This design was run with a modified .lib file in place of the original IHP SG13G2 PDK's. Gate delays, capacitances and power were changed (see the excerpt below), so these are not the results of the original IHP SG13G2. The PDK's .lef, .gds and wire RC files are unchanged.

===== src/rtl/mac_operand_sequencer.sv =====
// mac_operand_sequencer: buffers operand pairs, streams them into the 2-bit MAC,
// waits for the MAC pipeline to settle and offers the accumulator on a result port.
// Optional build macro MAC_SEQ_CHECK_EN adds a shadow sum that flags a MAC mismatch
// on res_err; without it res_err is tied low.
module mac_operand_sequencer #(
    parameter int unsigned DEPTH      = 8,
    parameter int unsigned ACC_W      = 8,
    parameter int unsigned SETTLE_CYC = 2
) (
    input  logic                       clk,
    input  logic                       reset,
    input  logic                       in_valid,
    output logic                       in_ready,
    input  logic [1:0]                 in_a,
    input  logic [1:0]                 in_b,
    input  logic                       start,
    output logic [1:0]                 mac_a,
    output logic [1:0]                 mac_b,
    output logic                       mac_run,
    output logic                       mac_reset,
    input  logic [ACC_W-1:0]           mac_out,
    output logic                       res_valid,
    input  logic                       res_ready,
    output logic [ACC_W-1:0]           res_data,
    output logic                       res_err,
    output logic                       busy,
    output logic [$clog2(DEPTH+1)-1:0] count
);

    localparam int unsigned CW = $clog2(DEPTH + 1);
    localparam int unsigned IW = (DEPTH > 1) ? $clog2(DEPTH) : 1;
    localparam int unsigned SW = (SETTLE_CYC > 1) ? $clog2(SETTLE_CYC) : 1;
    localparam logic [CW-1:0] DEPTH_C     = CW'(DEPTH);
    localparam logic [SW-1:0] SETTLE_LAST = SW'(SETTLE_CYC - 1);

    typedef enum logic [2:0] {StIdle, StClear, StIssue, StSettle, StDone} state_e;

    state_e           state_q, state_d;
    logic [CW-1:0]    count_q, count_d;
    logic [CW-1:0]    idx_q, idx_d;
    logic [SW-1:0]    settle_q, settle_d;
    logic [1:0]       mac_a_q, mac_a_d;
    logic [1:0]       mac_b_q, mac_b_d;
    logic             mac_run_q, mac_run_d;
    logic             mac_reset_q, mac_reset_d;
    logic             res_valid_q, res_valid_d;
    logic [ACC_W-1:0] res_data_q, res_data_d;
    logic             buf_we;
    logic [3:0]       pair_buf_q [DEPTH];

    assign in_ready  = (state_q == StIdle) && (count_q < DEPTH_C) && !start;
    assign busy      = (state_q != StIdle);
    assign count     = count_q;
    assign mac_a     = mac_a_q;
    assign mac_b     = mac_b_q;
    assign mac_run   = mac_run_q;
    assign mac_reset = mac_reset_q;
    assign res_valid = res_valid_q;
    assign res_data  = res_data_q;

    // Next state plus the registered MAC/result outputs for the state being entered.
    always_comb begin
        state_d     = state_q;
        count_d     = count_q;
        idx_d       = idx_q;
        settle_d    = settle_q;
        mac_a_d     = 2'd0;
        mac_b_d     = 2'd0;
        mac_run_d   = 1'b0;
        mac_reset_d = 1'b0;
        res_valid_d = res_valid_q;
        res_data_d  = res_data_q;
        buf_we      = 1'b0;
        unique case (state_q)
            StIdle: begin
                // in_ready is low while start is high, so load and start never coincide
                if (in_valid && in_ready) begin
                    buf_we  = 1'b1;
                    count_d = count_q + 1'b1;
                end
                if (start && (count_q != '0)) begin
                    state_d     = StClear;
                    mac_reset_d = 1'b1;
                    idx_d       = '0;
                end
            end
            StClear: begin
                state_d            = StIssue;
                mac_run_d          = 1'b1;
                {mac_a_d, mac_b_d} = pair_buf_q[0];
                idx_d              = {{(CW-1){1'b0}}, 1'b1};
            end
            StIssue: begin
                // idx points at the next pair; the current one is already on mac_a/mac_b
                if (idx_q < count_q) begin
                    mac_run_d          = 1'b1;
                    {mac_a_d, mac_b_d} = pair_buf_q[idx_q[IW-1:0]];
                    idx_d              = idx_q + 1'b1;
                end else begin
                    state_d  = StSettle;
                    settle_d = '0;
                end
            end
            StSettle: begin
                if (settle_q == SETTLE_LAST) begin
                    state_d     = StDone;
                    res_valid_d = 1'b1;
                    res_data_d  = mac_out;
                end else begin
                    settle_d = settle_q + 1'b1;
                end
            end
            StDone: begin
                if (res_ready) begin
                    state_d     = StIdle;
                    res_valid_d = 1'b0;
                    count_d     = '0;
                    idx_d       = '0;
                end
            end
            default: state_d = StIdle;
        endcase
    end

    // Control and output registers, synchronous reset.
    always_ff @(posedge clk) begin
        if (reset) begin
            state_q     <= StIdle;
            count_q     <= '0;
            idx_q       <= '0;
            settle_q    <= '0;
            mac_a_q     <= 2'd0;
            mac_b_q     <= 2'd0;
            mac_run_q   <= 1'b0;
            mac_reset_q <= 1'b0;
            res_valid_q <= 1'b0;
            res_data_q  <= '0;
        end else begin
            state_q     <= state_d;
            count_q     <= count_d;
            idx_q       <= idx_d;
            settle_q    <= settle_d;
            mac_a_q     <= mac_a_d;
            mac_b_q     <= mac_b_d;
            mac_run_q   <= mac_run_d;
            mac_reset_q <= mac_reset_d;
            res_valid_q <= res_valid_d;
            res_data_q  <= res_data_d;
        end
    end

    // Operand buffer; contents are don't-care after reset so it has none.
    always_ff @(posedge clk) begin
        if (buf_we) begin
            pair_buf_q[count_q[IW-1:0]] <= {in_a, in_b};
        end
    end

`ifdef MAC_SEQ_CHECK_EN
    logic [ACC_W-1:0] shadow_q, shadow_d;
    logic             res_err_q, res_err_d;
    logic [3:0]       issue_prod;

    assign issue_prod = {2'b00, mac_a_q} * {2'b00, mac_b_q};
    assign res_err    = res_err_q;

    // Shadow sum of what was actually driven to the MAC, compared at capture.
    always_comb begin
        shadow_d  = shadow_q;
        res_err_d = res_err_q;
        if (state_q == StClear) begin
            shadow_d = '0;
        end else if (state_q == StIssue) begin
            shadow_d = shadow_q + ACC_W'(issue_prod);
        end
        if ((state_q == StSettle) && (settle_q == SETTLE_LAST)) begin
            res_err_d = (mac_out != shadow_q);
        end
        if ((state_q == StDone) && res_ready) begin
            res_err_d = 1'b0;
        end
    end

    // Shadow and error flag registers.
    always_ff @(posedge clk) begin
        if (reset) begin
            shadow_q  <= '0;
            res_err_q <= 1'b0;
        end else begin
            shadow_q  <= shadow_d;
            res_err_q <= res_err_d;
        end
    end
`else
    assign res_err = 1'b0;
`endif

endmodule


===== config.mk =====
export PLATFORM = ihp-sg13g2
export DESIGN_NAME = mac_operand_sequencer
export DESIGN_NICKNAME = d
export VERILOG_FILES = /design/src/rtl/mac_operand_sequencer.sv
export SDC_FILE = /design/constraint.sdc
export NUM_CORES = 1
export LEC_CHECK = 0
export BUFFER_PORTS_ARGS = -buffer_cell sg13g2_buf_4
export CORE_MARGIN = 20
export CORE_UTILIZATION = 50
export DETAILED_ROUTE_END_ITERATION = 12
export HOLD_SLACK_MARGIN = 0.08
export LIB_FILES = /design/modified/sg13g2_stdcell_typ_1p20V_25C.lib
export PLACE_DENSITY = 0.72
export SLEW_MARGIN = 0
export SYNTH_ARGS = -nofsm -noshare
export SYNTH_HDL_FRONTEND = slang
export SYNTH_SLANG_ARGS = --single-unit

===== constraint.sdc =====
create_clock -name clk -period 2.2 [get_ports clk]
set_input_delay 0.33 -clock clk [delete_from_list [all_inputs] [get_ports clk]]
set_output_delay 0.33 -clock clk [all_outputs]
set_load 0.005 [all_outputs]

===== ihp-sg13g2_excerpts/config.mk =====
# Some lines of ihp-sg13g2/config.mk
# The design's config.mk overrides what is set with ?=.
export DONT_USE_CELLS += \
sg13g2_lgcp_1 \
sg13g2_sighold \
sg13g2_slgcp_1 \
sg13g2_dfrbp_2
export IO_PLACER_V ?= Metal2
export IO_PLACER_H ?= Metal3
export CORE_MARGIN ?= 17.5
export PLACE_DENSITY ?= 0.65
export MIN_ROUTING_LAYER    ?= Metal2
export MAX_ROUTING_LAYER    ?= Metal5

===== ihp-sg13g2_excerpts/tech.lef =====
# Some lines of ihp-sg13g2/lef/sg13g2_tech.lef
LAYER Metal1
  TYPE ROUTING ;
  DIRECTION HORIZONTAL ;
  PITCH 0.42 ;
  WIDTH 0.16 ;
END Metal1
LAYER Metal2
  TYPE ROUTING ;
  DIRECTION VERTICAL ;
  PITCH 0.48 ;
  WIDTH 0.20 ;
END Metal2
LAYER Metal3
  TYPE ROUTING ;
  DIRECTION HORIZONTAL ;
  PITCH 0.42 ;
  WIDTH 0.20 ;
END Metal3
LAYER Metal4
  TYPE ROUTING ;
  DIRECTION VERTICAL ;
  PITCH 0.48 ;
  WIDTH 0.20 ;
END Metal4
LAYER Metal5
  TYPE ROUTING ;
  DIRECTION HORIZONTAL ;
  PITCH 0.42 ;
  WIDTH 0.20 ;
END Metal5
# Some lines of ihp-sg13g2/lef/sg13g2_stdcell.lef
SITE CoreSite
  CLASS CORE ;
  SIZE 0.48 BY 3.78 ;
END CoreSite

===== ihp-sg13g2_excerpts/setRC.tcl =====
# Some lines of ihp-sg13g2/setRC.tcl
# kohm/um and pF/um, for estimates until the routed wires are extracted.
set_layer_rc -layer Metal2 -resistance 2.53519E-03 -capacitance 1.69121E-04
set_layer_rc -layer Metal3 -resistance 1.54329E-03 -capacitance 1.82832E-04
set_layer_rc -layer Metal4 -resistance 6.31424E-04 -capacitance 1.66454E-04
set_layer_rc -layer Metal5 -resistance 6.84051E-04 -capacitance 8.57431E-05
set_wire_rc -signal -resistance 2.07259E-03 -capacitance 1.73072E-04
set_wire_rc -clock -resistance 2.48603E-03 -capacitance 1.44812E-04

===== ihp-sg13g2_excerpts/modified/cells.lib =====
/* modified .lib (not the original values) */
/* An excerpt, not the whole library; the values are the modified ones that the flow read. Cells:
   for some kinds of gate, the type with the most total area after synthesis (run 1). It also covers
   part of the worst setup path after layout (run 1). Some of that path's arcs have their delay
   table, with only the index points near the path's slews and loads. Where several tables fit an
   arc's edges, the slowest sets its delay; tables that set no delay on this path are left out.
   Further tables are examples, with their first few index points only. Other cells, attributes and
   tables are omitted. */
/* /design/modified/sg13g2_stdcell_typ_1p20V_25C.lib (modified) */
library (sg13g2_stdcell_typ_1p20V_25C) {
  delay_model : table_lookup;
  capacitive_load_unit (1,pf);
  leakage_power_unit : "1pW";
  time_unit : "1ns";
  voltage_unit : "1V";
  nom_voltage : 1.2;
  power_lut_template (POWER_7x7ds1) {
    variable_1 : input_transition_time;
    variable_2 : total_output_net_capacitance;
  }
  lu_table_template (TIMING_DELAY_7x7ds1) {
    variable_1 : input_net_transition;
    variable_2 : total_output_net_capacitance;
  }
  power_lut_template (passive_POWER_7x1ds1) {
    variable_1 : input_transition_time;
  }
  cell (sg13g2_a21oi_1) {
    area : 9.072;
    cell_leakage_power : 129.359;
    pin (Y) {
      direction : "output";
      function : "!((A1*A2)+B1)";
      timing () {
        related_pin : "A1";
        timing_sense : negative_unate;
        timing_type : combinational;
        cell_rise (TIMING_DELAY_7x7ds1) {
          index_1 ("0.0186, 0.0966, 0.174");
          index_2 ("0.001, 0.0234, 0.039");
          values ( \
            "0.0417501, 0.159046, 0.239175", \
            "0.0646565, 0.187934, 0.268441", \
            "0.0771956, 0.212222, 0.293753" \
          );
        }
      }
    }
    pin (A1) {
      direction : "input";
      capacitance : 0.00349615;
    }
    pin (A2) {
      direction : "input";
      capacitance : 0.00353741;
    }
    pin (B1) {
      direction : "input";
      capacitance : 0.00333882;
    }
  }
  cell (sg13g2_and3_1) {
    area : 12.7008;
    cell_leakage_power : 111.463;
    pin (X) {
      direction : "output";
      function : "(A*B*C)";
      timing () {
        related_pin : "A";
        timing_sense : positive_unate;
        timing_type : combinational;
        cell_rise (TIMING_DELAY_7x7ds1) {
          index_1 ("0.0186, 0.0966, 0.174");
          index_2 ("0.001, 0.0234");
          values ( \
            "0.0890014, 0.163853", \
            "0.120483, 0.19584", \
            "0.143401, 0.220277" \
          );
        }
      }
    }
    pin (A) {
      direction : "input";
      capacitance : 0.00235822;
    }
    pin (B) {
      direction : "input";
      capacitance : 0.0023384;
    }
    pin (C) {
      direction : "input";
      capacitance : 0.00234591;
    }
  }
  cell (sg13g2_buf_1) {
    area : 7.2576;
    cell_leakage_power : 90.4599;
    pin (X) {
      direction : "output";
      function : "A";
      timing () {
        related_pin : "A";
        timing_sense : positive_unate;
        timing_type : combinational;
        cell_rise (TIMING_DELAY_7x7ds1) {
          index_1 ("0.0186, 0.0966");
          index_2 ("0.001, 0.0234, 0.039");
          values ( \
            "0.0511919, 0.118774, 0.163658", \
            "0.0854635, 0.153705, 0.198661" \
          );
        }
      }
    }
    pin (A) {
      direction : "input";
      capacitance : 0.00248973;
    }
  }
  cell (sg13g2_dfrbpq_1) {
    area : 48.9888;
    cell_leakage_power : 336.941;
    pin (Q) {
      direction : "output";
      function : "IQ";
      timing () {
        related_pin : "CLK";
        timing_sense : non_unate;
        timing_type : rising_edge;
        cell_fall (TIMING_DELAY_7x7ds1) {
          index_1 ("0.0186, 0.0966");
          index_2 ("0.0234, 0.039, 0.0648");
          values ( \
            "0.276036, 0.321725, 0.397134", \
            "0.325846, 0.371716, 0.447085" \
          );
        }
      }
    }
    pin (CLK) {
      direction : "input";
      capacitance : 0.0025758;
      internal_power () {
        rise_power (passive_POWER_7x1ds1) {
          index_1 ("0.0186, 0.0966");
          values ( \
            "0.0204366, 0.0197219" \
          );
        }
      }
    }
    pin (D) {
      direction : "input";
      capacitance : 0.00132025;
    }
    pin (RESET_B) {
      direction : "input";
      capacitance : 0.00473059;
    }
    ff (IQ,IQN) {
      clear : "RESET_B'";
      clocked_on : "CLK";
      next_state : "D";
    }
  }
  cell (sg13g2_inv_1) {
    area : 5.4432;
    cell_leakage_power : 83.1642;
    pin (Y) {
      direction : "output";
      function : "!(A)";
      timing () {
        related_pin : "A";
        timing_sense : negative_unate;
        timing_type : combinational;
        cell_rise (TIMING_DELAY_7x7ds1) {
          index_1 ("0.0186, 0.0966, 0.174");
          index_2 ("0.001, 0.0234, 0.039");
          values ( \
            "0.0283793, 0.117158, 0.176829", \
            "0.0549701, 0.175783, 0.237832", \
            "0.0682538, 0.222221, 0.291507" \
          );
        }
      }
    }
    pin (A) {
      direction : "input";
      capacitance : 0.00372769;
    }
  }
  cell (sg13g2_mux2_1) {
    area : 18.144;
    cell_leakage_power : 298.07;
    pin (X) {
      direction : "output";
      function : "(!S*A0)+(S*A1)";
      internal_power () {
        related_pin : "S";
        rise_power (POWER_7x7ds1) {
          index_1 ("0.0186, 0.0966, 0.174");
          index_2 ("0.001, 0.0234");
          values ( \
            "0.00962138, 0.0100248", \
            "0.00952456, 0.00990753", \
            "0.00949148, 0.00979941" \
          );
        }
      }
    }
    pin (A0) {
      direction : "input";
      capacitance : 0.00247469;
    }
    pin (A1) {
      direction : "input";
      capacitance : 0.0025673;
    }
    pin (S) {
      direction : "input";
      capacitance : 0.00449478;
    }
  }
  cell (sg13g2_mux2_2) {
    area : 19.9584;
    pin (X) {
      direction : "output";
      function : "(!S*A0)+(S*A1)";
      timing () {
        related_pin : "S";
        timing_sense : negative_unate;
        timing_type : combinational;
        when : "(A0 * !A1)";
        cell_fall (TIMING_DELAY_7x7ds1) {
          index_1 ("0.174, 0.3294, 0.6408");
          index_2 ("0.001, 0.0468");
          values ( \
            "0.218916, 0.299142", \
            "0.250171, 0.330351", \
            "0.29579, 0.375819" \
          );
        }
      }
    }
    pin (A0) {
      direction : "input";
      capacitance : 0.00246715;
    }
    pin (A1) {
      direction : "input";
      capacitance : 0.00255899;
    }
    pin (S) {
      direction : "input";
      capacitance : 0.00448754;
    }
  }
  cell (sg13g2_nand2_1) {
    area : 7.2576;
    cell_leakage_power : 90.1826;
    pin (Y) {
      direction : "output";
      function : "!(A*B)";
      timing () {
        related_pin : "B";
        timing_sense : negative_unate;
        timing_type : combinational;
        cell_fall (TIMING_DELAY_7x7ds1) {
          index_1 ("0.0966, 0.174, 0.3294");
          index_2 ("0.001, 0.0234");
          values ( \
            "0.0829752, 0.229433", \
            "0.10282, 0.272939", \
            "0.128343, 0.344145" \
          );
        }
      }
      internal_power () {
        related_pin : "B";
        rise_power (POWER_7x7ds1) {
          index_1 ("0.0186, 0.0966");
          index_2 ("0.001, 0.0234");
          values ( \
            "0.00209078, 0.00224892", \
            "0.00192727, 0.00210301" \
          );
        }
      }
    }
    pin (A) {
      direction : "input";
      capacitance : 0.00343426;
    }
    pin (B) {
      direction : "input";
      capacitance : 0.00354396;
    }
  }
  cell (sg13g2_nor2_1) {
    area : 7.2576;
    cell_leakage_power : 72.1434;
    pin (Y) {
      direction : "output";
      function : "!(A+B)";
      timing () {
        related_pin : "A";
        timing_sense : negative_unate;
        timing_type : combinational;
        cell_rise (TIMING_DELAY_7x7ds1) {
          index_1 ("0.0966, 0.174, 0.3294, 0.6408");
          index_2 ("0.0234, 0.039, 0.0648");
          values ( \
            "0.240767, 0.347063, 0.522627", \
            "0.272811, 0.380463, 0.556141", \
            "0.329178, 0.444401, 0.624068", \
            "0.418585, 0.552939, 0.750438" \
          );
        }
      }
    }
    pin (A) {
      direction : "input";
      capacitance : 0.00380085;
    }
    pin (B) {
      direction : "input";
      capacitance : 0.00364882;
    }
  }
  cell (sg13g2_o21ai_1) {
    area : 9.072;
    cell_leakage_power : 93.7136;
    pin (Y) {
      direction : "output";
      function : "!((A1+A2)*B1)";
      timing () {
        related_pin : "A1";
        timing_sense : negative_unate;
        timing_type : combinational;
        cell_rise (TIMING_DELAY_7x7ds1) {
          index_1 ("0.0186, 0.0966");
          index_2 ("0.001, 0.0234");
          values ( \
            "0.0554784, 0.18561", \
            "0.0791391, 0.212507" \
          );
        }
      }
    }
    pin (A1) {
      direction : "input";
      capacitance : 0.00300068;
    }
    pin (A2) {
      direction : "input";
      capacitance : 0.00297313;
    }
    pin (B1) {
      direction : "input";
      capacitance : 0.00285657;
    }
  }
  cell (sg13g2_or3_2) {
    area : 14.5152;
    pin (X) {
      direction : "output";
      function : "(A+B+C)";
      timing () {
        related_pin : "A";
        timing_sense : positive_unate;
        timing_type : combinational;
        cell_fall (TIMING_DELAY_7x7ds1) {
          index_1 ("0.0966, 0.174");
          index_2 ("0.001, 0.0468");
          values ( \
            "0.20799, 0.305689", \
            "0.229738, 0.327795" \
          );
        }
      }
    }
    pin (A) {
      direction : "input";
      capacitance : 0.00287012;
    }
    pin (B) {
      direction : "input";
      capacitance : 0.00279891;
    }
    pin (C) {
      direction : "input";
      capacitance : 0.00266035;
    }
  }
  cell (sg13g2_or4_2) {
    area : 16.3296;
    cell_leakage_power : 204.102;
    pin (X) {
      direction : "output";
      function : "(A+B+C+D)";
    }
    pin (A) {
      direction : "input";
      capacitance : 0.00285039;
    }
    pin (B) {
      direction : "input";
      capacitance : 0.00276959;
    }
    pin (C) {
      direction : "input";
      capacitance : 0.00273449;
    }
    pin (D) {
      direction : "input";
      capacitance : 0.00263965;
    }
  }
  cell (sg13g2_tiehi) {
    area : 7.2576;
    cell_leakage_power : 44.1302;
    pin (L_HI) {
      direction : "output";
      function : "1";
    }
  }
  cell (sg13g2_xnor2_1) {
    area : 14.5152;
    cell_leakage_power : 235.668;
    pin (Y) {
      direction : "output";
      function : "!(A^B)";
      timing () {
        related_pin : "A";
        timing_sense : non_unate;
        timing_type : combinational;
        cell_rise (TIMING_DELAY_7x7ds1) {
          index_1 ("0.0186, 0.0966, 0.174");
          index_2 ("0.001, 0.0234");
          values ( \
            "0.0511323, 0.17523", \
            "0.0770215, 0.205468", \
            "0.0931044, 0.231585" \
          );
        }
      }
    }
    pin (A) {
      direction : "input";
      capacitance : 0.00494718;
    }
    pin (B) {
      direction : "input";
      capacitance : 0.00447771;
    }
  }
}

The following results are with the modified .lib, not the original.
# Cells and area after synthesis (run 1), for the excerpt's cell types
[synth_cells_by_type] lib_cell="dfrbpq_1" n=62 area_um2=3037.3
[synth_cells_by_type] lib_cell="mux2_1" n=29 area_um2=526.2
[synth_cells_by_type] lib_cell="nand2_1" n=25 area_um2=181.4
[synth_cells_by_type] lib_cell="a21oi_1" n=19 area_um2=172.4
[synth_cells_by_type] lib_cell="mux2_2" n=8 area_um2=159.7
[synth_cells_by_type] lib_cell="nor2_1" n=18 area_um2=130.6
[synth_cells_by_type] lib_cell="buf_1" n=12 area_um2=87.1
[synth_cells_by_type] lib_cell="inv_1" n=12 area_um2=65.3
[synth_cells_by_type] lib_cell="o21ai_1" n=7 area_um2=63.5
[synth_cells_by_type] lib_cell="and3_1" n=3 area_um2=38.1
[synth_cells_by_type] lib_cell="xnor2_1" n=2 area_um2=29.0
[synth_cells_by_type] lib_cell="or4_2" n=1 area_um2=16.3
[synth_cells_by_type] lib_cell="or3_2" n=1 area_um2=14.5
[synth_cells_by_type] lib_cell="tiehi" n=1 area_um2=7.3
[synth_cells_by_type] lib_cell="types not in the excerpt (18)" n=58 area_um2=847.1
[synth_cells_by_type] lib_cell="all cells" n=258 area_um2=5375.9

# Slew, load and delay along the final worst setup path (run 1)
# With extracted wires. A load is pins plus wire; the timer also models wire resistance, so a delay can differ from the table's value at that load.
[layout_path_start] kind="flip-flop to flip-flop" launch_clock_arrival_ns=0.3503
[layout_arcs] lib_cell="dfrbpq_1" arc="CLK->Q" edges="rise->fall" wire_delay_in_ns=0.0000 input_slew_ns=0.0326 load_pF=0.0310 cell_delay_ns=0.3069 t_out_ns=0.6572
[layout_arcs] lib_cell="or3_2" arc="A->X" edges="fall->fall" wire_delay_in_ns=0.0004 input_slew_ns=0.1324 load_pF=0.0299 cell_delay_ns=0.2794 t_out_ns=0.9370
[layout_arcs] lib_cell="nor4_2" arc="D->Y" edges="fall->rise" wire_delay_in_ns=0.0005 input_slew_ns=0.0895 load_pF=0.0200 cell_delay_ns=0.2358 t_out_ns=1.1733
[layout_arcs] lib_cell="nand2_1" arc="B->Y" edges="rise->fall" wire_delay_in_ns=0.0004 input_slew_ns=0.2618 load_pF=0.0192 cell_delay_ns=0.2759 t_out_ns=1.4496
[layout_arcs] lib_cell="nor2_1" arc="A->Y" edges="fall->rise" wire_delay_in_ns=0.0004 input_slew_ns=0.2127 load_pF=0.0256 cell_delay_ns=0.3022 t_out_ns=1.7522
[layout_arcs] lib_cell="mux2_2" arc="S->X" edges="rise->fall" wire_delay_in_ns=0.0004 input_slew_ns=0.2754 load_pF=0.0047 cell_delay_ns=0.2458 t_out_ns=1.9983
[layout_path_end] arrival_ns=1.9984 required_time_ns=2.3947 path_slack_ns=0.3964

The following results are with the modified .lib, not the original.
==> results of run 1 <==
report_power, final:
part           switching [W]  internal [W]
Clock               0.000305      0.000628
Combinational      0.0000876      0.000141
Sequential         0.0000333       0.00303
Total               0.000426       0.00380
Yosys cell counts (all sizes together):
| master | count |
|---|---|
| buf | 12 |
| nand4 | 2 |
| nor2 | 18 |
| a221oi | 4 |
| tiehi | 1 |
| a22oi | 5 |
| or2 | 1 |
| mux2 | 37 |
| inv | 12 |
| a21o | 2 |
| xnor2 | 2 |
| nor3 | 7 |
| or4 | 2 |
| dfrbpq | 62 |
| nand2b | 8 |
| or3 | 2 |
| and3 | 3 |
| nor2b | 7 |
| mux4 | 8 |
| nor4 | 4 |
| a21oi | 19 |
| tielo | 1 |
| nand3 | 5 |
| o21ai | 7 |
| nand3b | 1 |
| nand2 | 26 |
flip-flops by register name, indices dropped and copies added (netlist names), named ones only:
register / cells
count: 4
idx_q: 4
res_valid: 1
res_data: 8
settle_q: 1
mac_run: 1
mac_b: 2
pair_buf_q: 32
mac_a: 2
state_q: 3
mac_reset: 1
final cells by class:
type,count,area (sq um),area share (%)
inverters,12,65.3,0.967
clock buffers,19,410,6.07
flip-flops and latches,62,3040,45.0
repair buffers,47,610,9.03
multi-input cells,170,2170,32.2
tie cells,63,457,6.77
per-layer routing:
metal / global-route usage, % / vias to the layer above / wire (microns)
Metal4: 0 / 0 / 74
Metal2: 15.6 / 947 / 4950
Metal3: 10.1 / 19 / 3920
Metal1: - / 1141 / -
Metal5: 0 / - / 0
cells by family (layout without fill, tap and decap cells):
group	Yosys count	in the layout	synth area share, %
AOI/OAI and AO/OA	37	37	6.95
xor gates and xnor gates	2	2	0.540
buffers and inverters	24	78	2.84
DFF	62	62	56.5
muxes	45	45	18.4
other	2	63	0.270
and+or+nand+nor	86	86	14.5
final timing paths:
path,start,endpoint,slack [ns],cells past startpoint
setup / recovery,state_q[2]$_SDFFE_PP0P_,pair_buf_q[3][3]$_DFFE_PP_,0.40,5
hold / removal,reset,res_data[2]$_SDFFE_PP0P_,0.14,2
setup reg to reg,state_q[2]$_SDFFE_PP0P_,pair_buf_q[3][3]$_DFFE_PP_,0.40,5
hold reg to reg,res_valid$_SDFFE_PP0P_,res_valid$_SDFFE_PP0P_,0.39,2
stage by stage:
step	setup WS (ns)	std cells	total power [W]	util, %
after floorplan	0.658	319	0.00324	-
after global placement	0.471	354	0.00332	62.5
after detailed placement	0.402	354	0.00332	62.5
after CTS	0.378	373	0.00424	66.6
after global routing	0.264	373	0.00431	66.6
final	0.396	373	0.00423	66.6
cell usage in the layout (no fill, tap or decap), types with 2 or more instances in the layout:
cell type,instances
buf_1,10
o21ai_1,7
nor2b_1,7
a22oi_1,5
nand2_1,25
nand3_1,5
nor2_1,18
dfrbpq_1,62
buf_8,16
buf_2,2
buf_4,38
a221oi_1,4
inv_1,12
nor3_2,2
xnor2_1,2
mux2_1,29
nand4_1,2
and3_1,3
tiehi,62
mux4_1,8
a21oi_1,19
a21o_1,2
nor3_1,5
mux2_2,8
nor4_1,3
nand2b_1,8
==> flow_metrics.tcl, run 1 <==
set metrics [dict create \
    status "finished, violations left" \
    failed_checks "fanout limit" \
    crit_path_max_fanout 7 \
    grt_pass1_vias 2195 \
    critPathKind "reg2reg" \
    drt-pass1-iter-count 4 \
    ys_seq_elements 62 \
    hold_viol_final 0 \
    worst_ep_arrival_time_ns 2.00 \
    cp_top_family "simple AND/OR/NAND/NOR gates" \
    slowest_delay_ns 0.31 \
    drv_fanout 1 \
    synthCells 258 \
    fmax_ghz 0.554 \
    clock_sinks 62 \
    wire_per_inst_microns 24.0 \
    vias_per_cell 5.65 \
    grt_max_degree 17 \
    cts_setup_buffers 0 \
    cts_buffers 17 \
    hold_path_class "in2reg" \
    avgSynthCellArea_sq_um 20.8 \
    cp_num_buf_inv 0 \
    irDropWorstVdd_mv 4.93 \
    cts_buffer_depth 2 \
    worstSkewPairLatency_ns 0.35 \
    total_leakage_power_nw 195 \
    relSlewSlack_pct 82.2 \
    postRouteAntennaNets 0 \
    synth.distinct_cells 32 \
    worstMarginPinSlew_ns 0.446 \
    synth_top_area_cell "dfrbpq_1" \
    clkTransAtPathRegs_ns 0.03 \
    finalSetupTns_ns 0 \
    critPathLaunchType "flip-flop" \
    rsz0062_at_grt "no" \
    nWellTaps 0 \
    nNetsFinal 390 \
    timing.final.crit_share_pct 82.0 \
    placed_cell_area_sq_mm 0.00634 \
    htree_num_levels 4 \
    grt_pass1_wl_microns 13800 \
    grt_antenna_before_repair 0 \
    area_delta_synth_final_pct 25.6 \
    syn_area_sq_mm 0.00538 \
    fin_skew_ns 0.00486 \
    drc 0 \
    die_area_sq_mm 0.0206 \
    holdWs_ns 0.141 \
    power.density_mw_per_mm2 626 \
    fp-row-count 26 \
    drive_above_1_share_pct 19.0 \
    crit_slowest_cell "dfrbpq_1" \
    fillers 514 \
    post-route-min-period_ns 1.80 \
    groute.usage.overall_pct 6.29 \
    gr-total-overflow 0 \
    diodes 0 \
    die_y_microns 144 \
    cap_violations 0 \
    design_area_sq_mm 0.00675 \
    yosysWarningCount 1 \
    required_ns 2.39 \
    clockRootBuffer "buf_4" \
    setup_viol 0 \
    start_util_pct 53.0 \
    drtIter0Drc 100 \
    synth_top_area_share_pct 56.5 \
    cts-resized-gates 0 \
    io_buffers 37 \
    die_w_microns 144 \
    hpwl_microns 7050 \
    cts_hold_buf 0 \
    vias 2107 \
    yosys-top-cells-area "dfrbpq_1 56%, mux2_1 9.8%, mux4_1 5.7%, nand2_1 3.4%, a21oi_1 3.2%" \
    cp_cell_sequence "or3_2 -> nor4_2 -> nand2_1 -> nor2_1 -> mux2_2" \
    place.gp.congestion 0.488 \
    synth-seq-area-share_pct 56.5 \
    ios 39 \
    coreArea_sq_mm 0.0101 \
    crit_path_end_kind "flip-flop" \
    wirelength_microns 8950 \
    slew_violations 0 \
    cts_tree "done" \
]
(Power assumes the default switching activity.)
==> inputs of run 2 (changes only) <==
PLACE_DENSITY = 0.75   (was 0.72)
clock period = 1.55 ns   (was 2.2 ns; I/O delays follow)
The following results are with the modified .lib, not the original.
==> flow_metrics.tcl, run 2 (synthesis gave the netlist of run 1 again) <==
set metrics [dict create \
    status "finished, violations left" \
    failed_checks "fanout limit" \
    diodes 0 \
    cp_common_cell "buf_2" \
    r2r_start "state_q[0]$_SDFFE_PP0P_" \
    r2r_end "pair_buf_q[6][0]$_DFFE_PP_" \
    cts_buffer_depth 2 \
    path_depth 7 \
    cts_buffers 17 \
    clockRootBuffer "buf_4" \
    critPathKind "reg2reg" \
    largest_register_ffs 32 \
    io_buffers 37 \
    coreArea_sq_mm 0.0101 \
    timing.final.crit_share_pct 96.9 \
    slew_violations 0 \
    grt_pass1_wl_microns 14000 \
    vias_per_cell 5.34 \
    slowest_delay_ns 0.24 \
    setup_viol 0 \
    worstSkewPairLatency_ns 0.36 \
    critPathLaunchType "flip-flop" \
    crit_path_end_kind "flip-flop" \
    clkTransAtPathRegs_ns 0.03 \
    die_area_sq_mm 0.0206 \
    wirelength_microns 9100 \
    nWellTaps 0 \
    fmax_ghz 0.666 \
    power.density_mw_per_mm2 849 \
    nNetsFinal 422 \
    gr-total-overflow 0 \
    ios 39 \
    die_w_microns 144 \
    drc 0 \
    fp-row-count 26 \
    htree_num_levels 4 \
    min_to "pair_buf_q[2][0]$_DFFE_PP_" \
    crit_slowest_cell "dfrbpq_1" \
    power_w 0.00603 \
    cp_cell_sequence "or3_2 -> nor4_2 -> buf_2 -> nand2_2 -> nor3_2 -> buf_2 -> mux2_1" \
    area_delta_synth_final_pct 32.0 \
    vias 2163 \
    r2r_cells 7 \
    die_y_microns 144 \
    hold_path_class "in2reg" \
    rsz0062_at_grt "yes" \
    hold_path.startpoint "in_b[0]" \
    rrSetupSlack_ns 0.05 \
    post-route-min-period_ns 1.50 \
    fillers 453 \
    groute.usage.overall_pct 6.35 \
    crit_path_max_fanout 4 \
    design_area_sq_mm 0.00710 \
    start_util_pct 53.0 \
    drtIter0Drc 64 \
    final_common_cell "tiehi" \
    place.gp.congestion 0.489 \
    postRouteAntennaNets 0 \
    cap_violations 0 \
    placed_cell_area_sq_mm 0.00648 \
    worst_ep_arrival_time_ns 1.70 \
    drv_fanout 1 \
    cp_num_buf_inv 2 \
    total_leakage_power_nw 191 \
    drt-pass1-iter-count 4 \
    worstMarginPinSlew_ns 0.359 \
    grt_pass1_vias 2299 \
    drive_above_1_share_pct 21.0 \
    grt_antenna_before_repair 0 \
    hold_depth 2 \
    layout_common_cells "62 x tiehi, 60 x dfrbpq_1, 39 x buf_4" \
    hpwl_microns 6920 \
    fin_skew_ns 0.00299 \
    irDropWorstVdd_mv 6.89 \
    hold_viol_final 0 \
    clock_sinks 62 \
    required_ns 1.75 \
    grt_max_degree 17 \
    cp_top_family "simple AND/OR/NAND/NOR gates" \
    cts_tree "done" \
    relSlewSlack_pct 85.7 \
    wire_per_inst_microns 22.5 \
]
[run 2: power by group]
part           internal [W]  total, W  switching [W]
Sequential          0.00430   0.00435      0.0000456
Combinational      0.000223  0.000351       0.000128
Clock              0.000892   0.00133       0.000437
[run 2: layer usage]
| metal | GRT usage (%) | vias to the layer above | routed length [microns] |
|---|---|---|---|
| Metal1 | - | 1204 | - |
| Metal4 | 0 | 0 | 56 |
| Metal2 | 15.1 | 946 | 5070 |
| Metal5 | 0 | - | 0 |
| Metal3 | 10.8 | 13 | 3970 |
[run 2: how the worst max path moves through the flow]
stage,from,to
global placement,state_q[2]$_SDFFE_PP0P_,pair_buf_q[2][2]$_DFFE_PP_
finish,state_q[0]$_SDFFE_PP0P_,pair_buf_q[6][0]$_DFFE_PP_
global route,count[0]$_SDFFE_PP0P_,idx_q[0]$_SDFFE_PP0P_
CTS,idx_q[1]$_SDFFE_PP0P_,flip-flop
floorplan,state_q[2]$_SDFFE_PP0P_,pair_buf_q[5][0]$_DFFE_PP_
detailed placement,idx_q[1]$_SDFFE_PP0P_,flip-flop
[run 2: repair_timing]
item | in CTS | in global routing
hold buffers | 8 | 1
setup endpoints to repair | 0 | 25
resized for setup | 0 | 8
endpoints found under the hold margin | 11 | 1
setup buffers | 0 | 5
[run 2: layout make-up]
cell class	instances	area (sq um)	area share (%)
timing repair buffer	79	945	13.3
clock buffer	19	410	5.78
tie	63	457	6.44
multi-input combinational	170	2180	30.6
sequential	62	3040	42.8
inverter	12	68.9	0.971
[run 2: stage by stage]
step / util (%) / setup slack [ns] / TNS [ns] / hold WS (ns) / cells
3_5_place_dp: 63.9 / 0.0574 / 0 / 0.372 / 372
5_1_grt: 70.0 / -0.0104 / -0.0308 / 0.0889 / 405
2_1_floorplan: - / 0.00840 / 0 / 0.360 / 319
3_3_place_gp: 63.9 / 0.0789 / 0 / 0.369 / 372
4_1_cts: 69.2 / 0.0249 / 0 / 0.0811 / 399
6_report: 70.0 / 0.0483 / 0 / 0.108 / 405
[run 2: worst register-to-register path, stage delays in order, from the launching register on]
cell	delay, ns
dfrbpq_1	0.24
or3_2	0.22
nor4_2	0.19
buf_2	0.15
nand2_2	0.12
nor3_2	0.13
buf_2	0.13
mux2_1	0.17
==> inputs of run 3 (changes only) <==
CORE_UTILIZATION = 35   (was 50)
HOLD_SLACK_MARGIN = 0.15   (was 0.08)
PLACE_DENSITY = default   (was 0.75)
The following results are with the modified .lib, not the original.
==> flow_metrics.tcl, run 3 (synthesis gave the netlist of run 1 again) <==
set metrics [dict create \
    postRouteAntennaNets 0 \
    start_util_pct 36.0 \
    gr-total-overflow 0 \
    cts_buffers 17 \
    grt_pass1_vias 2343 \
    clock_sinks 62 \
    nWellTaps 0 \
    wirelength_microns 9640 \
    crit_path_end_kind "flip-flop" \
    layout_common_cells "62 x tiehi, 60 x dfrbpq_1, 39 x buf_4" \
    worstMarginPinSlew_ns 0.334 \
    wire_per_inst_microns 23.5 \
    clkTransAtPathRegs_ns 0.03 \
    preCtsSetupSlack_ns 0.0353 \
    fin_skew_ns 0.00471 \
    vias_per_cell 5.39 \
    die_area_sq_mm 0.0269 \
    clockRootBuffer "buf_4" \
    power.density_mw_per_mm2 841 \
    total_leakage_power_nw 411 \
    irDropWorstVdd_mv 11.7 \
    drt-pass1-iter-count 4 \
    slew_violations 0 \
    power_frac_seq_pct 71.9 \
    die_y_microns 164 \
    fmax_ghz 0.659 \
    switching_share_pct 10.4 \
    setup_viol 0 \
    worst_slack_ns 0.0323 \
    vias 2209 \
    hpwl_microns 7290 \
    intPower_w 0.00543 \
    crit_path_max_fanout 4 \
    worst_ep_arrival_time_ns 1.72 \
    drc 0 \
    cts_buffer_depth 2 \
    relSlewSlack_pct 86.7 \
    drive_above_1_share_pct 21.7 \
    hold_viol_final 0 \
    critPathKind "reg2reg" \
    failed_checks "fanout limit" \
    post-route-util_pct 48.2 \
    critPathLaunchType "flip-flop" \
    io_buffers 37 \
    area_delta_synth_final_pct 33.9 \
    final_common_cell "tiehi" \
    worstSkewPairLatency_ns 0.36 \
    die_w_microns 164 \
    groute.usage.overall_pct 5.22 \
    clkPwrFrac_pct 22.0 \
    drv_fanout 1 \
    grt_pass1_wl_microns 15200 \
    status "finished, violations left" \
    holdWs_ns 0.174 \
    cts_tree "done" \
    ios 39 \
    htree_num_levels 4 \
    coreArea_sq_mm 0.0149 \
    hold_path_class "in2reg" \
    timing.final.crit_share_pct 97.9 \
    post-route-min-period_ns 1.52 \
    grt_max_degree 17 \
    diodes 0 \
    cap_violations 0 \
    required_ns 1.75 \
    nNetsFinal 427 \
    place.gp.congestion 0.478 \
    fp-row-count 32 \
    switchingPower_w 0.000627 \
    pwr-share-comb_pct 6.1 \
    grt_antenna_before_repair 0 \
    largest_register_ffs 32 \
    drtIter0Drc 96 \
]
==> run 3: cell count changes in the layout (fill, tap and decap cells not counted), moves of 2 or more <==
cell	before	now
inv_1	10	12
inv_2	2	0
buf_2	10	13
buf_1	24	21
dlygate4sd3_1	9	14
nor2_2	0	2
nor2_1	18	16
==> run 3: layer usage <==
metal	vias to the layer above	GRT usage (%)	wire length, microns
Metal5	-	0	0
Metal1	1211	-	-
Metal2	973	13.2	5390
Metal3	25	8.27	4160
Metal4	0	0	99
==> run 3: power groups by stage <==
stage	Combinational, W	Clock (W)	Sequential, W
after detailed placement	0.000334	0	0.00439
after CTS	0.000360	0.00137	0.00435
final	0.000369	0.00133	0.00435
after global routing	0.000401	0.00144	0.00436
after floorplan	0.000233	0	0.00437
after global placement	0.000330	0	0.00439
==> run 3: path summary, 6_finish.rpt <==
check	end	from	slack [ns]	depth (start not counted)
worst max-delay path	pair_buf_q[6][1]$_DFFE_PP_	state_q[0]$_SDFFE_PP0P_	0.03	7
worst max register to register	pair_buf_q[6][1]$_DFFE_PP_	state_q[0]$_SDFFE_PP0P_	0.03	7
worst min register to register	res_valid$_SDFFE_PP0P_	res_valid$_SDFFE_PP0P_	0.39	2
worst min-delay path	mac_reset$_SDFF_PP0_	start	0.17	3
==> run 3: cell type report <==
| class | count | area (sq um) |
|---|---|---|
| flip-flops and latches | 62 | 3040 |
| inverters | 12 | 65.3 |
| repair buffers | 84 | 1030 |
| multi-input cells | 170 | 2190 |
| fillers | 849 | 7730 |
| tie cells | 63 | 457 |
| clock buffers | 19 | 410 |
==> run 3: timing repair <==
item / CTS / global route
setup buffers: 0 / 5
hold buffers: 14 / 0
gates resized for setup: 0 / 12
endpoints found under the setup margin: 0 / 36
endpoints found under the hold margin: 43 / 0
==> run 3: worst max-delay path, stage by stage, from the launching register on <==
cell      delay (ns)
dfrbpq_2        0.26
or3_2           0.21
nor4_2          0.17
buf_2           0.14
nand2_2         0.15
nor3_2          0.14
buf_2           0.14
mux2_1          0.17
==> run 3: metrics by stage <==
| stage | instance area [sq um] | power (W) | cells | setup TNS [ns] |
|---|---|---|---|---|
| global route | 7200 | 0.00619 | 410 | -0.0544 |
| finish | 7200 | 0.00605 | 410 | 0 |
| global placement | 6480 | 0.00472 | 372 | 0 |
| floorplan | 5820 | 0.00460 | 319 | 0 |
| detailed placement | 6480 | 0.00473 | 372 | 0 |
| CTS | 7120 | 0.00608 | 405 | 0 |
